==> config.mk <==
export PLATFORM = ihp-sg13g2
export DESIGN_NAME = hazard_ctrl_flat
export DESIGN_NICKNAME = d
export VERILOG_FILES = /design/src/rtl/hazard_ctrl_pkg.sv /design/src/rtl/hazard_ctrl_if.sv /design/src/rtl/hazard_ctrl_reg_scoreboard.sv /design/src/rtl/hazard_ctrl.sv /design/src/flat_wrapper.sv
export SDC_FILE = /design/constraint.sdc
export NUM_CORES = 1
export LEC_CHECK = 0
export ABC_CLOCK_PERIOD_IN_PS = 3110
export BUFFER_PORTS_ARGS = -buffer_cell sg13g2_buf_1
export CAP_MARGIN = 20
export CORE_ASPECT_RATIO = 0.75
export CORE_UTILIZATION = 30
export CTS_CLUSTER_SIZE = 4
export DETAILED_ROUTE_END_ITERATION = 8
export PLACE_DENSITY_LB_ADDON = 0.08
export SLEW_MARGIN = 15
export SYNTH_ARGS = -nofsm -noshare
export SYNTH_HDL_FRONTEND = slang
export SYNTH_SLANG_ARGS = --single-unit
==> constraint.sdc <==
create_clock -name clk -period 3.11 [get_ports clk]
set_clock_uncertainty 0.2 [all_clocks]
set_input_delay 0.7775 -clock clk [delete_from_list [all_inputs] [get_ports clk]]
set_output_delay 0.7775 -clock clk [all_outputs]
set_load 0.01 [all_outputs]
==> src/rtl/hazard_ctrl_pkg.sv <==
// Shared core types: register index, machine word, NOP encoding, major opcodes and the
// hazard-controller FSM state.
package hazard_ctrl_pkg;

  typedef logic [31:0] word_t;

  localparam word_t NOP = 32'h0000_0013;  // addi x0, x0, 0

  localparam logic [6:0] OPC_LOAD   = 7'b000_0011;
  localparam logic [6:0] OPC_STORE  = 7'b010_0011;
  localparam logic [6:0] OPC_OP_IMM = 7'b001_0011;
  localparam logic [6:0] OPC_OP     = 7'b011_0011;
  localparam logic [6:0] OPC_BRANCH = 7'b110_0011;
  localparam logic [6:0] OPC_JAL    = 7'b110_1111;
  localparam logic [6:0] OPC_JALR   = 7'b110_0111;

  localparam int NREG_DEF  = 32;
  localparam int REG_W_DEF = $clog2(NREG_DEF);

  typedef logic [REG_W_DEF-1:0] reg_idx_t;

  typedef enum logic {
    RUN      = 1'b0,
    MEM_WAIT = 1'b1
  } hz_state_t;

endpackage

==> src/rtl/hazard_ctrl_if.sv <==
// Pipeline-side view of the hazard controller: stage status in, stall/flush controls out.
// master = pipeline stages driving status, slave = hazard_ctrl.
interface hazard_ctrl_if #(
  parameter int REG_W  = 5,
  parameter int PERF_W = 32
);
  logic              d_valid;
  logic [REG_W-1:0]  d_rs1;
  logic [REG_W-1:0]  d_rs2;
  logic              d_use1;
  logic              d_use2;
  logic [REG_W-1:0]  d_rd;
  logic              d_wen;
  logic              wb_valid;
  logic [REG_W-1:0]  wb_rd;
  logic              m_mem_req;
  logic              m_mem_ack;
  logic              e_redirect;
  logic              stall_f;
  logic              stall_d;
  logic              stall_e;
  logic              stall_m;
  logic              flush_f;
  logic              flush_d;
  logic [PERF_W-1:0] stall_cycles;
  logic              mem_err;

  modport master (
    output d_valid, d_rs1, d_rs2, d_use1, d_use2, d_rd, d_wen,
    output wb_valid, wb_rd, m_mem_req, m_mem_ack, e_redirect,
    input  stall_f, stall_d, stall_e, stall_m, flush_f, flush_d,
    input  stall_cycles, mem_err
  );

  modport slave (
    input  d_valid, d_rs1, d_rs2, d_use1, d_use2, d_rd, d_wen,
    input  wb_valid, wb_rd, m_mem_req, m_mem_ack, e_redirect,
    output stall_f, stall_d, stall_e, stall_m, flush_f, flush_d,
    output stall_cycles, mem_err
  );

endinterface

==> src/rtl/hazard_ctrl_reg_scoreboard.sv <==
// Per-register count of in-flight writes; pend lookups are combinational and see a
// same-cycle writeback as already retired (regfile writes before it reads).
module reg_scoreboard #(
  parameter int NREG  = 32,
  parameter int REG_W = 5,
  parameter int CNT_W = 2
) (
  input  logic             clk,
  input  logic             rst_n,
  input  logic             issue,
  input  logic [REG_W-1:0] issue_rd,
  input  logic             wb,
  input  logic [REG_W-1:0] wb_rd,
  input  logic [REG_W-1:0] rs1,
  input  logic [REG_W-1:0] rs2,
  output logic             pend1,
  output logic             pend2
);

  logic [CNT_W-1:0] cnt [NREG];
  logic [NREG-1:0]  inc;
  logic [NREG-1:0]  dec;
  logic [CNT_W-1:0] eff1;
  logic [CNT_W-1:0] eff2;

  // x0 is never tracked: its inc/dec stay low so cnt[0] holds zero forever
  always_comb begin
    inc = '0;
    dec = '0;
    for (int r = 0; r < NREG; r++) begin
      inc[r] = (r != 0) && issue && (issue_rd == REG_W'(r));
      dec[r] = (r != 0) && wb    && (wb_rd    == REG_W'(r));
    end
  end

  always_ff @(posedge clk or negedge rst_n) begin
    if (!rst_n) begin
      for (int r = 0; r < NREG; r++) cnt[r] <= '0;
    end else begin
      for (int r = 0; r < NREG; r++) begin
        if (inc[r] && !dec[r])      cnt[r] <= cnt[r] + 1'b1;
        else if (dec[r] && !inc[r]) cnt[r] <= cnt[r] - 1'b1;
      end
    end
  end

  always_comb begin
    eff1  = cnt[rs1] - CNT_W'(wb && (wb_rd == rs1));
    eff2  = cnt[rs2] - CNT_W'(wb && (wb_rd == rs2));
    pend1 = (rs1 != '0) && (eff1 != '0);
    pend2 = (rs2 != '0) && (eff2 != '0);
  end

  // Counter wrap means the pipe depth outgrew CNT_W or a writeback had no matching issue
  for (genvar g = 1; g < NREG; g++) begin : g_chk
    a_no_ovf: assert property (@(posedge clk) disable iff (!rst_n)
      (inc[g] && !dec[g]) |-> (cnt[g] != {CNT_W{1'b1}}));
    a_no_udf: assert property (@(posedge clk) disable iff (!rst_n)
      (dec[g] && !inc[g]) |-> (cnt[g] != '0));
  end

endmodule

==> src/rtl/hazard_ctrl.sv <==
// Pipeline sequencer: zero-latency stall/flush priority (mem freeze > redirect > RAW hazard),
// write scoreboard, memory-wait FSM with sticky timeout, and a stall-cycle perf counter.
module hazard_ctrl
  import hazard_ctrl_pkg::*;
#(
  parameter int NREG        = 32,
  parameter int REG_W       = 5,
  parameter int CNT_W       = 2,
  parameter int PERF_W      = 32,
  parameter int MEM_TIMEOUT = 64
) (
  input  logic          clk,
  input  logic          rst_n,
  hazard_ctrl_if.slave  bus
);

  localparam int WT_W = $clog2(MEM_TIMEOUT + 1);

  hz_state_t         state;
  hz_state_t         state_nxt;
  logic [WT_W-1:0]   wait_cnt;
  logic              mem_err_q;
  logic [PERF_W-1:0] stall_cycles_q;

  logic freeze;
  logic hazard;
  logic pend1;
  logic pend2;
  logic issue;
  logic wait_enter;
  logic timeout;
  logic stall_f, stall_d, stall_e, stall_m, flush_f, flush_d;

  assign freeze = bus.m_mem_req & ~bus.m_mem_ack;
  assign hazard = bus.d_valid & ((bus.d_use1 & pend1) | (bus.d_use2 & pend2));
  assign issue  = bus.d_valid & bus.d_wen & (bus.d_rd != '0) & ~stall_d & ~flush_d;

  reg_scoreboard #(
    .NREG  (NREG),
    .REG_W (REG_W),
    .CNT_W (CNT_W)
  ) u_sb (
    .clk      (clk),
    .rst_n    (rst_n),
    .issue    (issue),
    .issue_rd (bus.d_rd),
    .wb       (bus.wb_valid),
    .wb_rd    (bus.wb_rd),
    .rs1      (bus.d_rs1),
    .rs2      (bus.d_rs2),
    .pend1    (pend1),
    .pend2    (pend2)
  );

  always_ff @(posedge clk or negedge rst_n) begin
    if (!rst_n) state <= RUN;
    else        state <= state_nxt;
  end

  always_comb begin
    state_nxt = state;
    case (state)
      RUN:      if (freeze) state_nxt = MEM_WAIT;
      MEM_WAIT: if (bus.m_mem_ack || !bus.m_mem_req) state_nxt = RUN;
      default:  state_nxt = RUN;
    endcase
  end

  // Controls are gated by rst_n so the pipe is released the instant reset asserts.
  // A held E stage keeps e_redirect alive, so ignoring it under freeze loses nothing.
  always_comb begin
    stall_f = 1'b0;
    stall_d = 1'b0;
    stall_e = 1'b0;
    stall_m = 1'b0;
    flush_f = 1'b0;
    flush_d = 1'b0;
    if (rst_n) begin
      if (freeze) begin
        stall_f = 1'b1;
        stall_d = 1'b1;
        stall_e = 1'b1;
        stall_m = 1'b1;
      end else if (bus.e_redirect) begin
        flush_f = 1'b1;
        flush_d = 1'b1;
      end else if (hazard) begin
        stall_f = 1'b1;
        stall_d = 1'b1;
        flush_d = 1'b1;
      end
    end
  end

  assign wait_enter = (state == RUN) && (state_nxt == MEM_WAIT);
  assign timeout    = (state == MEM_WAIT) && (wait_cnt == WT_W'(MEM_TIMEOUT));

  // wait_cnt saturates at MEM_TIMEOUT; the sticky flag carries the event onward
  always_ff @(posedge clk or negedge rst_n) begin
    if (!rst_n) begin
      wait_cnt  <= '0;
      mem_err_q <= 1'b0;
    end else begin
      if (wait_enter)
        wait_cnt <= '0;
      else if ((state == MEM_WAIT) && (wait_cnt != WT_W'(MEM_TIMEOUT)))
        wait_cnt <= wait_cnt + 1'b1;
      if (timeout) mem_err_q <= 1'b1;
    end
  end

  always_ff @(posedge clk or negedge rst_n) begin
    if (!rst_n)       stall_cycles_q <= '0;
    else if (stall_d) stall_cycles_q <= stall_cycles_q + PERF_W'(1);
  end

  assign bus.stall_f      = stall_f;
  assign bus.stall_d      = stall_d;
  assign bus.stall_e      = stall_e;
  assign bus.stall_m      = stall_m;
  assign bus.flush_f      = flush_f;
  assign bus.flush_d      = flush_d;
  assign bus.stall_cycles = stall_cycles_q;
  assign bus.mem_err      = mem_err_q | timeout;

endmodule
==> src/flat_wrapper.sv <==
// flat-port wrapper written by rule: the top's interface ports become plain ports
module hazard_ctrl_flat import hazard_ctrl_pkg::*;
#(
  parameter int NREG        = 32,
  parameter int REG_W       = 5,
  parameter int CNT_W       = 2,
  parameter int PERF_W      = 32,
  parameter int MEM_TIMEOUT = 64
)
  (clk, rst_n, bus_d_valid, bus_d_rs1, bus_d_rs2, bus_d_use1, bus_d_use2, bus_d_rd, bus_d_wen, bus_wb_valid, bus_wb_rd, bus_m_mem_req, bus_m_mem_ack, bus_e_redirect, bus_stall_f, bus_stall_d, bus_stall_e, bus_stall_m, bus_flush_f, bus_flush_d, bus_stall_cycles, bus_mem_err);
  hazard_ctrl_if #(.REG_W(REG_W), .PERF_W(PERF_W)) bus_i ();
  input  logic clk;
  input  logic rst_n;
  input wire logic [$bits(bus_i.d_valid)-1:0] bus_d_valid;
  input wire logic [$bits(bus_i.d_rs1)-1:0] bus_d_rs1;
  input wire logic [$bits(bus_i.d_rs2)-1:0] bus_d_rs2;
  input wire logic [$bits(bus_i.d_use1)-1:0] bus_d_use1;
  input wire logic [$bits(bus_i.d_use2)-1:0] bus_d_use2;
  input wire logic [$bits(bus_i.d_rd)-1:0] bus_d_rd;
  input wire logic [$bits(bus_i.d_wen)-1:0] bus_d_wen;
  input wire logic [$bits(bus_i.wb_valid)-1:0] bus_wb_valid;
  input wire logic [$bits(bus_i.wb_rd)-1:0] bus_wb_rd;
  input wire logic [$bits(bus_i.m_mem_req)-1:0] bus_m_mem_req;
  input wire logic [$bits(bus_i.m_mem_ack)-1:0] bus_m_mem_ack;
  input wire logic [$bits(bus_i.e_redirect)-1:0] bus_e_redirect;
  output wire logic [$bits(bus_i.stall_f)-1:0] bus_stall_f;
  output wire logic [$bits(bus_i.stall_d)-1:0] bus_stall_d;
  output wire logic [$bits(bus_i.stall_e)-1:0] bus_stall_e;
  output wire logic [$bits(bus_i.stall_m)-1:0] bus_stall_m;
  output wire logic [$bits(bus_i.flush_f)-1:0] bus_flush_f;
  output wire logic [$bits(bus_i.flush_d)-1:0] bus_flush_d;
  output wire logic [$bits(bus_i.stall_cycles)-1:0] bus_stall_cycles;
  output wire logic [$bits(bus_i.mem_err)-1:0] bus_mem_err;
  assign bus_i.d_valid = bus_d_valid;
  assign bus_i.d_rs1 = bus_d_rs1;
  assign bus_i.d_rs2 = bus_d_rs2;
  assign bus_i.d_use1 = bus_d_use1;
  assign bus_i.d_use2 = bus_d_use2;
  assign bus_i.d_rd = bus_d_rd;
  assign bus_i.d_wen = bus_d_wen;
  assign bus_i.wb_valid = bus_wb_valid;
  assign bus_i.wb_rd = bus_wb_rd;
  assign bus_i.m_mem_req = bus_m_mem_req;
  assign bus_i.m_mem_ack = bus_m_mem_ack;
  assign bus_i.e_redirect = bus_e_redirect;
  assign bus_stall_f = bus_i.stall_f;
  assign bus_stall_d = bus_i.stall_d;
  assign bus_stall_e = bus_i.stall_e;
  assign bus_stall_m = bus_i.stall_m;
  assign bus_flush_f = bus_i.flush_f;
  assign bus_flush_d = bus_i.flush_d;
  assign bus_stall_cycles = bus_i.stall_cycles;
  assign bus_mem_err = bus_i.mem_err;
  hazard_ctrl #(.NREG(NREG), .REG_W(REG_W), .CNT_W(CNT_W), .PERF_W(PERF_W), .MEM_TIMEOUT(MEM_TIMEOUT)) u_core (.clk(clk), .rst_n(rst_n), .bus(bus_i));
endmodule
Word level (Yosys, flattened, before mapping)
Index checks and enable logic that the tools add are counted.

Add/subtract/negate cells: 66. $lt $le $gt $ge: 2. Equal/unequal tests: 66. Multiplexer cells: 84. Bitwise operators: 16. Reductions and logical operators: 232.

Operator list (number): 5-bit equality test (second input constant) (32); 2-bit 2-to-1 mux (66); 1-bit logical AND (131); 5-bit by 4-bit equality test with 1-bit output (second input constant) (16); 2-bit nonzero test (34); 1-bit logical NOT (63); 2-bit by 1-bit adder with 2-bit output (second input constant) (31); 2-bit by 1-bit subtractor with 2-bit output (second input constant) (31); 5-bit by 3-bit equality test with 1-bit output (second input constant) (8); 32-bit by 1-bit adder with 32-bit output (second input constant) (1); 2-bit binary-select mux with 5-bit select (2); 5-bit by 2-bit equality test with 1-bit output (second input constant) (4); 5-bit nonzero test (3); 7-bit 2-to-1 mux (2); 1-bit 2-to-1 mux (13); 6-bit >= comparator (second input constant) (2); 5-bit NOT with 6-bit output (2); 5-bit by 1-bit equality test with 1-bit output (second input constant) (2); 5-bit equality test (2); 1-bit bitwise AND (8); 7-bit by 1-bit adder with 7-bit output (second input constant) (1); 7-bit equality test (second input constant) (1); 7-bit inequality test (second input constant) (1); 1-bit NOT (4); other kinds (4) (6).

Register bits after elaboration: 103. Bits of input ports: 30. Output and inout bits: 39. Logic and storage cells: 501.

Depth between registers and ports, before layout
Gate-level depths: netlist of the first run.

Depth in word-level cells: 22. Gate-level depth with buffers: 16.

Cells and area by module
A second synthesis of the first run with hierarchy kept.

Cell total of the unflattened synthesis: 692. Area total of the unflattened synthesis: 12274.2 µm².

By module, submodules not included: reg_scoreboard (times used 1, cells each 498, area an instance 8632.8 µm², sequential area each 3037.3 µm²); hazard_ctrl (times used 1, cells each 194, area an instance 3641.5 µm², sequential area each 2008.5 µm²).

Worst setup path after synthesis of the first run
OpenSTA, ideal clock, no wires.

Path kind: input to output. Start point: input port bus_d_rs2[0]. End point: output port bus_stall_f. Arrival: 2.041 ns. Required time: 2.132 ns. Setup slack: 0.091 ns. Stages: 11. Cell sequence: buf_8 -> buf_16 -> mux2_1 -> mux4_1 -> mux4_1 -> mux2_1 -> nand4_1 -> buf_4 -> nand3_1 -> nand2b_1 -> buf_1.

Cells in the longest elaborated chain, start to end: 14. Elaborated cells between the ends (all ways): 17. Those cells by class: add/sub (1); eq/ne (1); mux (7); bitwise (4); reduce/logical (4).

Ends and longest elaborated chain: start: declaration (RTL line flat_wrapper.sv:16) `input wire logic [$bits(bus_i.d_rs2)-1:0] bus_d_rs2;`; 5-bit NOT with 6-bit output (not written as such) (RTL line hazard_ctrl_reg_scoreboard.sv:49) `eff2 = cnt[rs2] - CNT_W'(wb && (wb_rd == rs2));`; 2-bit binary-select mux with 5-bit select (RTL line hazard_ctrl_reg_scoreboard.sv:49); 2-bit 2-to-1 mux (not written as such) (2 in a row) (RTL line hazard_ctrl_reg_scoreboard.sv:49); 2-bit by 1-bit subtractor with 2-bit output (RTL line hazard_ctrl_reg_scoreboard.sv:49); 2-bit nonzero test (RTL line hazard_ctrl_reg_scoreboard.sv:51) `pend2 = (rs2 != '0) && (eff2 != '0);`; 1-bit logical AND (*) (RTL line hazard_ctrl_reg_scoreboard.sv:51); 1-bit bitwise AND (*) (RTL line hazard_ctrl.sv:35) `assign hazard = bus.d_valid & ((bus.d_use1 & pend1) | (bus.d_use2 & pend2));`; 1-bit bitwise OR (*) (RTL line hazard_ctrl.sv:35); 1-bit bitwise AND (*) (RTL line hazard_ctrl.sv:35); 1-bit 2-to-1 mux (*) (4 in a row); end: declaration (RTL line flat_wrapper.sv:26) `output wire logic [$bits(bus_i.stall_f)-1:0] bus_stall_f;`.

Every way passes the cells marked *; elsewhere a longest branch is shown, timed or not. The select of a mux whose other input is x is not followed.

Final worst setup path of the first run
Start point: input port bus_d_rs2[1]. End point: output port bus_flush_d.

Cells in the longest elaborated chain, start to end: 14. Elaborated cells between the ends (all ways): 17. Those cells by class: add/sub (1); eq/ne (1); mux (7); bitwise (4); reduce/logical (4).

Ends and longest elaborated chain: 5-bit NOT with 6-bit output (not written as such) (RTL line hazard_ctrl_reg_scoreboard.sv:49); 2-bit binary-select mux with 5-bit select (RTL line hazard_ctrl_reg_scoreboard.sv:49); 2-bit 2-to-1 mux (not written as such) (2 in a row) (RTL line hazard_ctrl_reg_scoreboard.sv:49); 2-bit by 1-bit subtractor with 2-bit output (RTL line hazard_ctrl_reg_scoreboard.sv:49); 2-bit nonzero test (RTL line hazard_ctrl_reg_scoreboard.sv:51); 1-bit logical AND (*) (RTL line hazard_ctrl_reg_scoreboard.sv:51); 1-bit bitwise AND (*) (RTL line hazard_ctrl.sv:35); 1-bit bitwise OR (*) (RTL line hazard_ctrl.sv:35); 1-bit bitwise AND (*) (RTL line hazard_ctrl.sv:35); 1-bit 2-to-1 mux (*) (RTL line hazard_ctrl.sv:87) `end else if (hazard) begin`; 1-bit 2-to-1 mux (*) (RTL line hazard_ctrl.sv:84) `end else if (bus.e_redirect) begin`; 1-bit 2-to-1 mux (*) (RTL line hazard_ctrl.sv:79) `if (freeze) begin`; 1-bit 2-to-1 mux (*) (RTL line hazard_ctrl.sv:78) `if (rst_n) begin`; end: declaration (RTL line flat_wrapper.sv:31) `output wire logic [$bits(bus_i.flush_d)-1:0] bus_flush_d;`.

Marked as above.

==> results of run 1 <==
==> path summary, 6_finish.rpt <==
path | start | to
worst max register to register | u_core.u_sb.cnt[56] | u_core.u_sb.cnt[47]
worst max-delay path | bus_d_rs2[1] | bus_flush_d
worst min register to register | u_core.bus.stall_cycles[31] | u_core.bus.stall_cycles[31]
min in group asynchronous | rst_n | u_core.wait_cnt[2]
worst min-delay path | u_core.bus.stall_cycles[31] | u_core.bus.stall_cycles[31]
max in group asynchronous | rst_n | u_core.u_sb.cnt[41]
==> power breakdown <==
part           switching, mW  total [mW]  internal [mW]
logic                  0.327       0.816          0.489
registers              0.273        2.58           2.30
clock network          0.424        1.20          0.780
total                   1.02        4.60           3.57
==> cells in the final DEF (no fill, tap or decap), drive strengths merged, types with 17 or more instances in the layout <==
cell type | netlist | final
mux2 | 61 | 61
nand2b | 23 | 23
nor2b | 23 | 23
and2 | 24 | 24
inv | 13 | 22
or3 | 26 | 26
xnor2 | 78 | 78
buf | 51 | 214
nor2 | 17 | 17
nand2 | 47 | 47
o21ai | 44 | 44
mux4 | 20 | 20
xor2 | 28 | 28
nand3 | 51 | 51
dfrbpq | 103 | 103
==> what timing repair did <==
item	in CTS	in global routing
resized for setup	23	12
pin swaps	6	11
endpoints found under the setup margin	3	9
setup buffers	4	5
==> metal layers <==
metal,GRT usage [%],vias to the layer above
Metal1,-,2837
Metal2,13.76,2427
Metal3,12.10,57
Metal4,0.2748,0
Metal5,0,-
==> state kept, by name, indices dropped and copies added, names as in the netlist <==
| name | count |
|---|---|
| u_core.wait_cnt | 7 |
| u_core.bus.stall_cycles | 32 |
| u_core.mem_err_q | 1 |
| u_core.u_sb.cnt | 62 |
| u_core.state | 1 |
==> layout make-up <==
| type | count | area, um2 | share of cell area (%) |
|---|---|---|---|
| Timing Repair Buffer | 197 | 2012 | 13.80 |
| Multi-Input combinational cell | 524 | 6657 | 45.64 |
| Clock buffer | 17 | 749.3 | 5.137 |
| Clock inverter | 9 | 48.99 | 0.3359 |
| Inverter | 13 | 72.58 | 0.4976 |
| Sequential cell | 103 | 5046 | 34.59 |
==> cells by family after synthesis <==
group,synth area share [%]
AO/OA/AOI/OAI,4.574
XOR/XNOR,12.16
buffers and inverters,7.701
flip-flops,39.88
multiplexers,14.84
AND/OR/NAND/NOR,20.84
==> worst max-delay path: cells and delay by family <==
kind	cells	cell delay (ns)
buf+inv	5	0.51
simple gates	3	0.37
compound gates	2	0.29
mux	2	0.35
==> impl_summary.log, run 1 <==
INFO  metric clock_tree.buffer_depth = 2
INFO  metric finalHoldWorstSlack = about 0.078 ns
INFO  metric netlist-cell-type-count = 36
INFO  metric metal4WireLength = 520 um
INFO  metric cts_num_sinks = 103
INFO  metric regToRegSetupSlack = between 0.5 and 0.6 ns
INFO  metric wire_per_inst = about 33 um
INFO  metric timing.final.hold_violations = 0
INFO  metric antenna_found_initial = 0
INFO  metric fin_util = between 30% and 40%
INFO  metric fin_nets = between 800 and 900
INFO  metric area_of_the_mapped_netlist = 12,650 um2
INFO  metric dpl_cell_area = 13,430 um2
INFO  metric area_delta_synth_final = 15.29%
INFO  metric slew_worst_pin = between 0.6 and 0.7 ns
INFO  metric design.core.area = about 40,000 um2
INFO  metric cp_data_arrival_time = between 2 and 2.5 ns
INFO  metric hold-path-cell-count = 1
INFO  metric minimum_clock_period_after_layout = approximately 3.3 ns
INFO  metric wirelength = roughly 28 mm
INFO  metric post-synth-top-area-fraction = between 30% and 40%
INFO  metric stdcell_area = approximately 15,000 um2
INFO  metric clkSlewWorstSetupHoldPaths = 0.03 ns
INFO  metric synth.largest_area_cell = sg13g2_dfrbpq_1
INFO  metric die_ht = roughly 210 um
INFO  metric library_cell_contributing_the_largest_single_delay_on_the_critical_path = sg13g2_nand4_1
INFO  metric die_w = approximately 270 um
INFO  metric post-synth-top-count-cell = sg13g2_dfrbpq_1
INFO  metric syn_avg_cell_area = ~18 um2
INFO  metric routedLengthmetal2 = roughly 13 mm
INFO  metric design.die.area = 57,920 um2
INFO  metric dpl.hpwl = ~23 mm
INFO  metric wire_length_of_the_first_global_routing_pass = approximately 42 mm
INFO  metric critical_path.max_fanout = 6
INFO  metric post_synthesis_net_count = slightly above 700
INFO  metric initial_utilization = between 30 and 40%
INFO  metric netlist_top_cells_area = sg13g2_dfrbpq_1 40%, sg13g2_xnor2_1 8.9%, sg13g2_mux2_1 8.0%
INFO  metric synth-seq-area-share = about 40%
INFO  metric postSynth.topFlopCell = sg13g2_dfrbpq_1
INFO  metric failed_checks = fanout limit, setup timing
INFO  metric reg2reg_depth = 14
INFO  metric metal3_length = approximately 14 mm
INFO  metric portBuffers = just under 70
INFO  metric worst_slew_slack_as_a_fraction_of_its_limit = approximately three quarters
INFO  metric post_cts_hold_buffer_count = 0
INFO  metric grtUsageTotal = roughly 6.5%
INFO  metric preCtsSetupSlack = -0.3381 ns
INFO  metric hp-class = reg -> reg
INFO  metric drt-pass1-iter-count = 4
INFO  metric report.power.total = around 4.6 mW
INFO  metric antenna-diode-count = 0
INFO  metric detail_route.drc_violations = 0
INFO  metric cpMostUsedCell = sg13g2_buf_2
INFO  metric setup_viol = 3
INFO  metric power_per_cell_area = between 300 and 400 nW/um2
INFO  metric synth.yosys.warnings = 1
INFO  metric route.antenna.remaining_nets = 0
INFO  metric setup_ws = -0.1631 ns
INFO  metric vias_per_cell = slightly above 6
INFO  metric pins_over_their_fanout_limit = 1
INFO  metric place_congestion = about 0.48
INFO  metric vias = roughly 5,300
INFO  metric fillers = ~2,600
INFO  metric vdd_drop_max = between 5000 and 6000 uV
INFO  metric ys_seq_elements = 103
INFO  metric grt_max_degree = 17
INFO  metric place.detailed.instances = just over 800
INFO  metric slew_violations = 0
INFO  metric max_freq = around 0.31 GHz
INFO  metric clock_tree.htree_level_count = 4
INFO  metric layout-drive-gt1-share = 9.270%
INFO  metric worst_setup_start_kind = primary input
INFO  metric cap_violations = 0
INFO  metric highest_layer = Metal4
INFO  metric worst_setup_path_end_kind = output pin
INFO  metric cts-buffers-inserted = 17
INFO  metric netlist_top_cells_count = 103 x sg13g2_dfrbpq_1, 78 x sg13g2_xnor2_1, 56 x sg13g2_mux2_1, 51 x sg13g2_nand3_1, 47 x sg13g2_nand2_1
INFO  metric taps = 0
INFO  metric postSynthCellCount = between 600 and 700
INFO  metric cts_root_buf = sg13g2_buf_8
INFO  metric initialDrtViolationCount = between 200 and 300
INFO  metric grt_setup_unrepaired = yes
INFO  metric rows = 46
INFO  metric clkLatencyLatePin = 0.31 ns
INFO  metric critical_path.max_stage_delay = around 0.26 ns
INFO  metric final-instance-count-excl-fill = between 800 and 900
INFO  metric final.setup.tns = -0.4100 ns
INFO  metric grt_overflow_total = 0
INFO  metric vias_in_the_first_global_route = between 5,000 and 6,000
INFO  metric result_of_the_run = finished, violations left
INFO  metric tritoncts_clock_tree = done
INFO  metric cp_cell_sequence = buf_2, buf_8, buf_1, and2_1, a221oi_1, mux4_1, mux2_1, nand4_1, buf_2, a21oi_2, nor3_2, buf_2
INFO  metric data_required_time_at_the_worst_endpoint = between 2 and 2.5 ns
INFO  metric power_leakage = ~1700 nW
INFO  metric layout_worst_path_cycle_share = 105.2%
INFO  metric crit_path_kind = in -> out
INFO  metric num_io_pins = 69
Power figures use the tool's default switching activity.
==> run 2: changes to the inputs <==
CORE_ASPECT_RATIO = 1.1   (was 0.75)
==> run 2 against run 1 <==
  * The run still ends with fanout limit, setup timing unresolved
  * Non-clock buffer count fell by 14
  * Core utilization down 0.70 points
  * Critical path type unchanged
  * Sequential share of layout area is 0.52 points higher
  * Critical path depth unchanged
  * Power is 0.27% higher
  * Final area shrank 1.5%
==> impl_summary.log, run 2 (synthesis gave the netlist of run 1 again) <==
INFO  metric result_of_the_run = finished, violations left (unchanged)
INFO  metric failed_checks = fanout limit, setup timing (unchanged)
INFO  metric wire_length_of_the_first_global_routing_pass = 41.60 mm (was 41.77 mm)
INFO  metric slew_violations = 0 (unchanged)
INFO  metric vias_in_the_first_global_route = 5,868 (was 5,792)
INFO  metric setup_ws = -0.1583 ns (was -0.1631 ns)
INFO  metric area_delta_synth_final = 13.58% (was 15.29%)
INFO  metric regToRegSetupSlack = 0.57 ns (was 0.53 ns)
INFO  metric data_required_time_at_the_worst_endpoint = 2.13 ns (about the same)
INFO  metric preCtsSetupSlack = -0.2741 ns (was -0.3381 ns)
INFO  metric fin_util = 34.75% (was 35.45%)
INFO  metric vias = 5,391 (was 5,321)
INFO  metric initial_utilization = 30.59% (was 30.75%)
INFO  metric clock_tree.htree_level_count = 4 (unchanged)
INFO  metric power_leakage = 1768 nW (was 1748 nW)
INFO  metric route.antenna.remaining_nets = 0 (unchanged)
INFO  metric num_io_pins = 69 (unchanged)
INFO  metric largest_register_ffs = 62 (unchanged)
INFO  metric worst_setup_path_end_kind = output pin (unchanged)
INFO  metric rows = 56 (was 46)
INFO  metric portBuffers = 68 (unchanged)
INFO  metric crit_path_kind = in -> out (unchanged)
INFO  metric hold-path-cell-count = 1 (unchanged)
INFO  metric design.core.area = 41,350 um2 (was 41,150 um2)
INFO  metric cts_num_sinks = 103 (unchanged)
INFO  metric layout-drive-gt1-share = 8.481% (was 9.270%)
INFO  metric wirelength = 27.47 mm (was 28.20 mm)
INFO  metric vias_per_cell = 6.350 (was 6.166)
INFO  metric commonest_cells_after_routing_fill_and_taps_aside = 143 x sg13g2_buf_1, 103 x sg13g2_dfrbpq_1, 78 x sg13g2_xnor2_1, 56 x sg13g2_mux2_1, 51 x sg13g2_nand3_1 (was 151 x sg13g2_buf_1, 103 x sg13g2_dfrbpq_1, 78 x sg13g2_xnor2_1, 56 x sg13g2_mux2_1, 51 x sg13g2_nand3_1)
INFO  metric cpMostUsedCell = sg13g2_buf_8 (was sg13g2_buf_2)
INFO  metric cp_data_arrival_time = 2.29 ns (was 2.30 ns)
INFO  metric clock_tree.buffer_depth = 2 (unchanged)
INFO  metric setup_viol = 3 (unchanged)
INFO  metric cts-buffers-inserted = 17 (unchanged)
INFO  metric antenna-diode-count = 0 (unchanged)
INFO  metric dpl.hpwl = 21.91 mm (was 22.58 mm)
INFO  metric grt_overflow_total = 0 (unchanged)
INFO  metric minimum_clock_period_after_layout = 3.268 ns (was 3.273 ns)
INFO  metric power_per_cell_area = 320.7 nW/um2 (was 315.2 nW/um2)
INFO  metric max_freq = 0.3060 GHz (was 0.3055 GHz)
INFO  metric hp-class = reg -> reg (unchanged)
INFO  metric worst_r2r_endpoint = u_core.u_sb.cnt[23] (was u_core.u_sb.cnt[47])
INFO  metric top_register = u_core.u_sb.cnt (unchanged)
INFO  metric library_cell_contributing_the_largest_single_delay_on_the_critical_path = sg13g2_nand4_1 (unchanged)
INFO  metric cp_cell_sequence = buf_8, buf_8, mux2_1, mux4_1, mux4_1, mux2_1, nand4_1, buf_8, buf_1, a21oi_2, nor3_1, buf_2 (was buf_2, buf_8, buf_1, and2_1, a221oi_1, mux4_1, mux2_1, nand4_1, buf_2, a21oi_2, nor3_2, buf_2)
INFO  metric cts_root_buf = sg13g2_buf_8 (unchanged)
INFO  metric antenna_found_initial = 0 (unchanged)
INFO  metric place_congestion = 0.5516 (was 0.4838)
INFO  metric wire_per_inst = 32.36 um (was 32.68 um)
INFO  metric design.die.area = 57,790 um2 (was 57,920 um2)
INFO  metric slew_worst_pin = 0.5864 ns (was 0.6402 ns)
INFO  metric taps = 0 (unchanged)
INFO  metric reg2reg_depth = 15 (was 14)
INFO  metric regToRegStartpoint = u_core.u_sb.cnt[58] (was u_core.u_sb.cnt[56])
INFO  metric hold_end = u_core.bus.stall_cycles[31] (unchanged)
INFO  metric critical_path.max_fanout = 6 (unchanged)
INFO  metric tritoncts_clock_tree = done (unchanged)
INFO  metric hold_path.startpoint = u_core.bus.stall_cycles[31] (unchanged)
INFO  metric clkSlewWorstSetupHoldPaths = 0.03 ns (about the same)
INFO  metric vdd_drop_max = 3132 uV (was 5155 uV)
INFO  metric die_ht = 250.4 um (was 212.8 um)
INFO  metric worst_slew_slack_as_a_fraction_of_its_limit = 76.61% (was 74.47%)
INFO  metric pins_over_their_fanout_limit = 1 (unchanged)
INFO  metric final_common_cell = sg13g2_buf_1 (unchanged)
INFO  metric initialDrtViolationCount = 232 (was 251)
INFO  metric die_w = 230.8 um (was 272.1 um)
INFO  metric critical_path.max_stage_delay = 0.25 ns (was 0.26 ns)
INFO  metric report.power.total = 4.609 mW (was 4.597 mW)
INFO  metric detail_route.drc_violations = 0 (unchanged)
INFO  metric clkLatencyLatePin = 0.31 ns (about the same)
INFO  metric timing.final.hold_violations = 0 (unchanged)
INFO  metric grt_setup_unrepaired = yes (unchanged)
INFO  metric drt-pass1-iter-count = 4 (unchanged)
INFO  metric post_cts_hold_buffer_count = 0 (unchanged)
INFO  metric grtUsageTotal = 6.453% (was 6.508%)
INFO  metric fin_nets = 872 (was 886)
INFO  metric cap_violations = 0 (unchanged)
INFO  metric layout_worst_path_cycle_share = 105.1% (was 105.2%)
INFO  metric grt_max_degree = 17 (unchanged)
INFO  metric worst_setup_start_kind = primary input (unchanged)
-- run 2: changes by cell type in the layout (fill, tap and decap cells not counted), sizes merged --
| cell | before | now |
|---|---|---|
| buf | 214 | 200 |
-- run 2: what timing repair did --
item | CTS | global route
pin swaps | 6 | 3
endpoints found under the setup margin | 3 | 23
gates cloned | 0 | 0
setup buffers | 4 | 3
hold endpoints to repair | 0 | 0
resized for setup | 13 | 6
-- run 2: power by group --
group	internal [mW]	switching (mW)
Combinational	0.487	0.326
Sequential	2.30	0.286
Clock	0.780	0.426
Total	3.57	1.04
-- run 2: worst max-delay path by stage --
stage / start / cells past startpoint / end / slack [ns]
after floorplan: bus_d_rs2[0] / 11 / bus_stall_f / 0.09
after global placement: bus_d_rs2[2] / 11 / bus_stall_d / -0.24
after detailed placement: bus_d_rs2[0] / 12 / bus_stall_d / -0.27
after CTS: bus_d_rs2[0] / 12 / bus_stall_d / -0.17
after global routing: bus_d_rs2[0] / 12 / bus_stall_d / -0.30
final: bus_d_rs2[2] / 12 / bus_flush_d / -0.16
-- run 2: layout make-up --
class,instances,area (um2)
Clock buffer,17,749.3
Sequential cell,103,5046
Clock inverter,9,48.99
Timing Repair Buffer,183,1802
Inverter,13,72.58
Multi-Input combinational cell,524,6652
Fill cell,2671,26980
-- run 2: metrics by stage --
step / instances / TNS, ns / hold slack (ns) / instance area (um2)
3_5_place_dp: 816 / -9.130 / 0.07064 / 13370
4_1_cts: 846 / -0.4660 / 0.07923 / 14310
6_report: 849 / -0.4352 / 0.07473 / 14370
5_1_grt: 849 / -0.8894 / 0.1032 / 14370
3_3_place_gp: 816 / -7.474 / 0.06955 / 13370
2_1_floorplan: 691 / 0 / 0.06524 / 12650
-- run 2: routing by layer --
metal / routed length (um) / track usage (%) / up-vias
Metal1: - / - / 2807
Metal2: 14450 / 15.61 / 2516
Metal3: 12610 / 10.70 / 68
Metal5: 0 / 0 / -
Metal4: 416 / 0.05366 / 0
-- run 2: critical path, delay by kind of cell --
kind,cells,cell delay (ns)
buffers and inverters,5,0.44
AOI/OAI and AO/OA,1,0.06
and+or+nand+nor,2,0.29
muxes,4,0.71
==> run 3: changes to the inputs <==
CORE_ASPECT_RATIO = 2   (was 1.1)
==> run 3 against run 2 <==
  * The run still ends with fanout limit, setup timing unresolved
  * Via count rose by 4.4%
  * Fmax rose by 2.1%
  * Flip-flop and latch count did not move
  * Worst hold slack improved by 0.0058 ns
  * Critical path type unchanged
  * Largest cell class unchanged
  * Highest routed layer unchanged
==> impl_summary.log, run 3 (synthesis gave the netlist of run 1 again) <==
INFO  metric clkLatencyLatePin = 0.23 ns (was 0.31 ns)
INFO  metric crit_path_kind = in -> out (unchanged)
INFO  metric wire_length_of_the_first_global_routing_pass = 44.76 mm (was 41.60 mm)
INFO  metric die_ht = 325.4 um (was 250.4 um)
INFO  metric tritoncts_clock_tree = done (unchanged)
INFO  metric grt_overflow_total = 0 (unchanged)
INFO  metric power_frac_seq = 56.1% (was 56.2%)
INFO  metric cts-buffers-inserted = 17 (unchanged)
INFO  metric clock_tree.htree_level_count = 4 (unchanged)
INFO  metric antenna-diode-count = 0 (unchanged)
INFO  metric power_report.internal_total = 3.595 mW (was 3.570 mW)
INFO  metric vias = 5,627 (was 5,391)
INFO  metric preCtsSetupSlack = -0.1544 ns (was -0.2741 ns)
INFO  metric clock_tree.buffer_depth = 2 (unchanged)
INFO  metric report.power.total = 4.659 mW (was 4.609 mW)
INFO  metric grtUsageTotal = 7.046% (was 6.453%)
INFO  metric setup_ws = -0.09224 ns (was -0.1583 ns)
INFO  metric seq_area = 5046 um2 (unchanged)
INFO  metric critical_path.max_fanout = 5 (was 6)
INFO  metric portBuffers = 68 (unchanged)
INFO  metric max_freq = 0.3123 GHz (was 0.3060 GHz)
INFO  metric power_leakage = 1764 nW (was 1768 nW)
INFO  metric wire_per_inst = 34.92 um (was 32.36 um)
INFO  metric cp_data_arrival_time = 2.22 ns (was 2.29 ns)
INFO  metric top_register = u_core.u_sb.cnt (unchanged)
INFO  metric cts_num_sinks = 103 (unchanged)
INFO  metric design.die.area = 58,640 um2 (was 57,790 um2)
INFO  metric initialDrtViolationCount = 295 (was 232)
INFO  metric cap_violations = 0 (unchanged)
INFO  metric worst_setup_start_kind = primary input (unchanged)
INFO  metric fin_nets = 885 (was 872)
INFO  metric wirelength = 30.10 mm (was 27.47 mm)
INFO  metric multi_input_area = 6646 um2 (was 6652 um2)
INFO  metric final.setup.tns = -0.2183 ns (was -0.4352 ns)
INFO  metric layout-drive-gt1-share = 7.773% (was 8.481%)
INFO  metric finalHoldWorstSlack = 0.08048 ns (was 0.07473 ns)
INFO  metric p_sw = 1.062 mW (was 1.038 mW)
INFO  metric final-instance-count-excl-fill = 862 (was 849)
INFO  metric largest_register_ffs = 62 (unchanged)
INFO  metric grt_max_degree = 17 (unchanged)
INFO  metric area_delta_synth_final = 15.26% (was 13.58%)
INFO  metric vdd_drop_max = 7539 uV (was 3132 uV)
INFO  metric die_w = 180.2 um (was 230.8 um)
INFO  metric place.detailed.instances = 821 (was 816)
INFO  metric route.antenna.remaining_nets = 0 (unchanged)
INFO  metric vias_per_cell = 6.528 (was 6.350)
INFO  metric failed_checks = fanout limit, setup timing (unchanged)
INFO  metric slew_worst_pin = 0.5532 ns (was 0.5864 ns)
INFO  metric cts_root_buf = sg13g2_buf_16 (was sg13g2_buf_8)
INFO  metric num_io_pins = 69 (unchanged)
INFO  metric antenna_found_initial = 0 (unchanged)
INFO  metric dpl.hpwl = 24.71 mm (was 21.91 mm)
INFO  metric initial_utilization = 30.48% (was 30.59%)
INFO  metric rows = 76 (was 56)
INFO  metric data_required_time_at_the_worst_endpoint = 2.13 ns (about the same)
INFO  metric fillers = 2,708 (was 2,671)
INFO  metric power_per_cell_area = 319.5 nW/um2 (was 320.7 nW/um2)
INFO  metric design.core.area = 41,510 um2 (was 41,350 um2)
INFO  metric final_common_cell = sg13g2_buf_1 (unchanged)
INFO  metric taps = 0 (unchanged)
INFO  metric hp-class = reg -> reg (unchanged)
INFO  metric detail_route.drc_violations = 0 (unchanged)
INFO  metric worst_slew_slack_as_a_fraction_of_its_limit = 77.94% (was 76.61%)
INFO  metric clkSlewWorstSetupHoldPaths = 0.03 ns (about the same)
INFO  metric commonest_cells_after_routing_fill_and_taps_aside = 161 x sg13g2_buf_1, 103 x sg13g2_dfrbpq_1, 78 x sg13g2_xnor2_1, 56 x sg13g2_mux2_1, 51 x sg13g2_nand3_1 (was 143 x sg13g2_buf_1, 103 x sg13g2_dfrbpq_1, 78 x sg13g2_xnor2_1, 56 x sg13g2_mux2_1, 51 x sg13g2_nand3_1)
INFO  metric grt_setup_unrepaired = yes (unchanged)
INFO  metric slew_violations = 0 (unchanged)
INFO  metric power_switching_share = 22.80% (was 22.51%)
INFO  metric setup_viol = 3 (unchanged)
INFO  metric drt-pass1-iter-count = 5 (was 4)
INFO  metric post_cts_hold_buffer_count = 0 (unchanged)
INFO  metric power.share.combinational = 18.0% (was 17.6%)
INFO  metric worst_setup_path_end_kind = output pin (unchanged)
INFO  metric power_frac_clock = 25.9% (was 26.2%)
INFO  metric timing.final.hold_violations = 0 (unchanged)
INFO  metric pins_over_their_fanout_limit = 1 (unchanged)
INFO  metric minimum_clock_period_after_layout = 3.202 ns (was 3.268 ns)
INFO  metric vias_in_the_first_global_route = 5,779 (was 5,868)
INFO  metric place_congestion = 0.5363 (was 0.5516)
INFO  metric layout_worst_path_cycle_share = 103.0% (was 105.1%)
INFO  metric result_of_the_run = finished, violations left (unchanged)
==> run 3: final timing paths <==
| path | startpoint | endpoint | slack [ns] | cells past startpoint |
|---|---|---|---|---|
| min | u_core.bus.stall_cycles[31] | u_core.bus.stall_cycles[31] | 0.08 | 1 |
| max reg2reg | u_core.u_sb.cnt[18] | u_core.bus.stall_cycles[3] | 0.56 | 21 |
| min reg2reg | u_core.bus.stall_cycles[31] | u_core.bus.stall_cycles[31] | 0.08 | 1 |
| min in group asynchronous | rst_n | u_core.bus.stall_cycles[23] | 0.87 | 2 |
| max | bus_d_rs2[2] | bus_stall_d | -0.09 | 12 |
| max in group asynchronous | rst_n | u_core.u_sb.cnt[14] | 1.04 | 5 |
==> run 3: layout make-up <==
| type | instances | area share [%] |
|---|---|---|
| multi-input cells | 524 | 45.58 |
| clock buffers | 17 | 5.288 |
| clock inverters | 9 | 0.3359 |
| flip-flops and latches | 103 | 34.60 |
| repair buffers | 196 | 13.70 |
| inverters | 13 | 0.4977 |
==> run 3: critical path: stages <==
cell and delay (ns):
sg13g2_buf_16 0.05, sg13g2_buf_4 0.10, sg13g2_mux2_1 0.16, sg13g2_mux4_1 0.21
sg13g2_mux4_1 0.20, sg13g2_mux2_1 0.14, sg13g2_nand4_1 0.16, sg13g2_buf_8 0.12
sg13g2_nand3_1 0.05, sg13g2_nand2b_1 0.08, sg13g2_buf_1 0.08, sg13g2_buf_2 0.08
==> run 3: power groups by stage <==
stage / clock network (mW) / registers, mW / logic [mW]
floorplan: 0 / 2.48 / 0.639
global placement: 0 / 2.63 / 0.806
detailed placement: 0 / 2.64 / 0.821
CTS: 1.24 / 2.62 / 0.836
global route: 1.29 / 2.66 / 0.919
finish: 1.21 / 2.61 / 0.838
==> run 3: layer usage <==
layer	vias up	track usage, %	routed length (um)
Metal5	-	0	0
Metal1	2846	-	-
Metal3	131	8.786	10660
Metal4	0	0.2726	891
Metal2	2650	20.55	18550
==> run 3: timing repair <==
| item | CTS | global route |
|---|---|---|
| endpoints found under the setup margin | 3 | 5 |
| setup buffers | 13 | 4 |
| endpoints found under the hold margin | 0 | 0 |
| gates resized for setup | 15 | 8 |
| pin swaps | 3 | 7 |
==> run 3: metrics by stage <==
stage / area (um2) / util, %
2_1_floorplan: 12650 / -
3_5_place_dp: 13420 / 32.34
4_1_cts: 14450 / 34.82
3_3_place_gp: 13420 / 32.34
5_1_grt: 14580 / 35.13
6_report: 14580 / 35.13
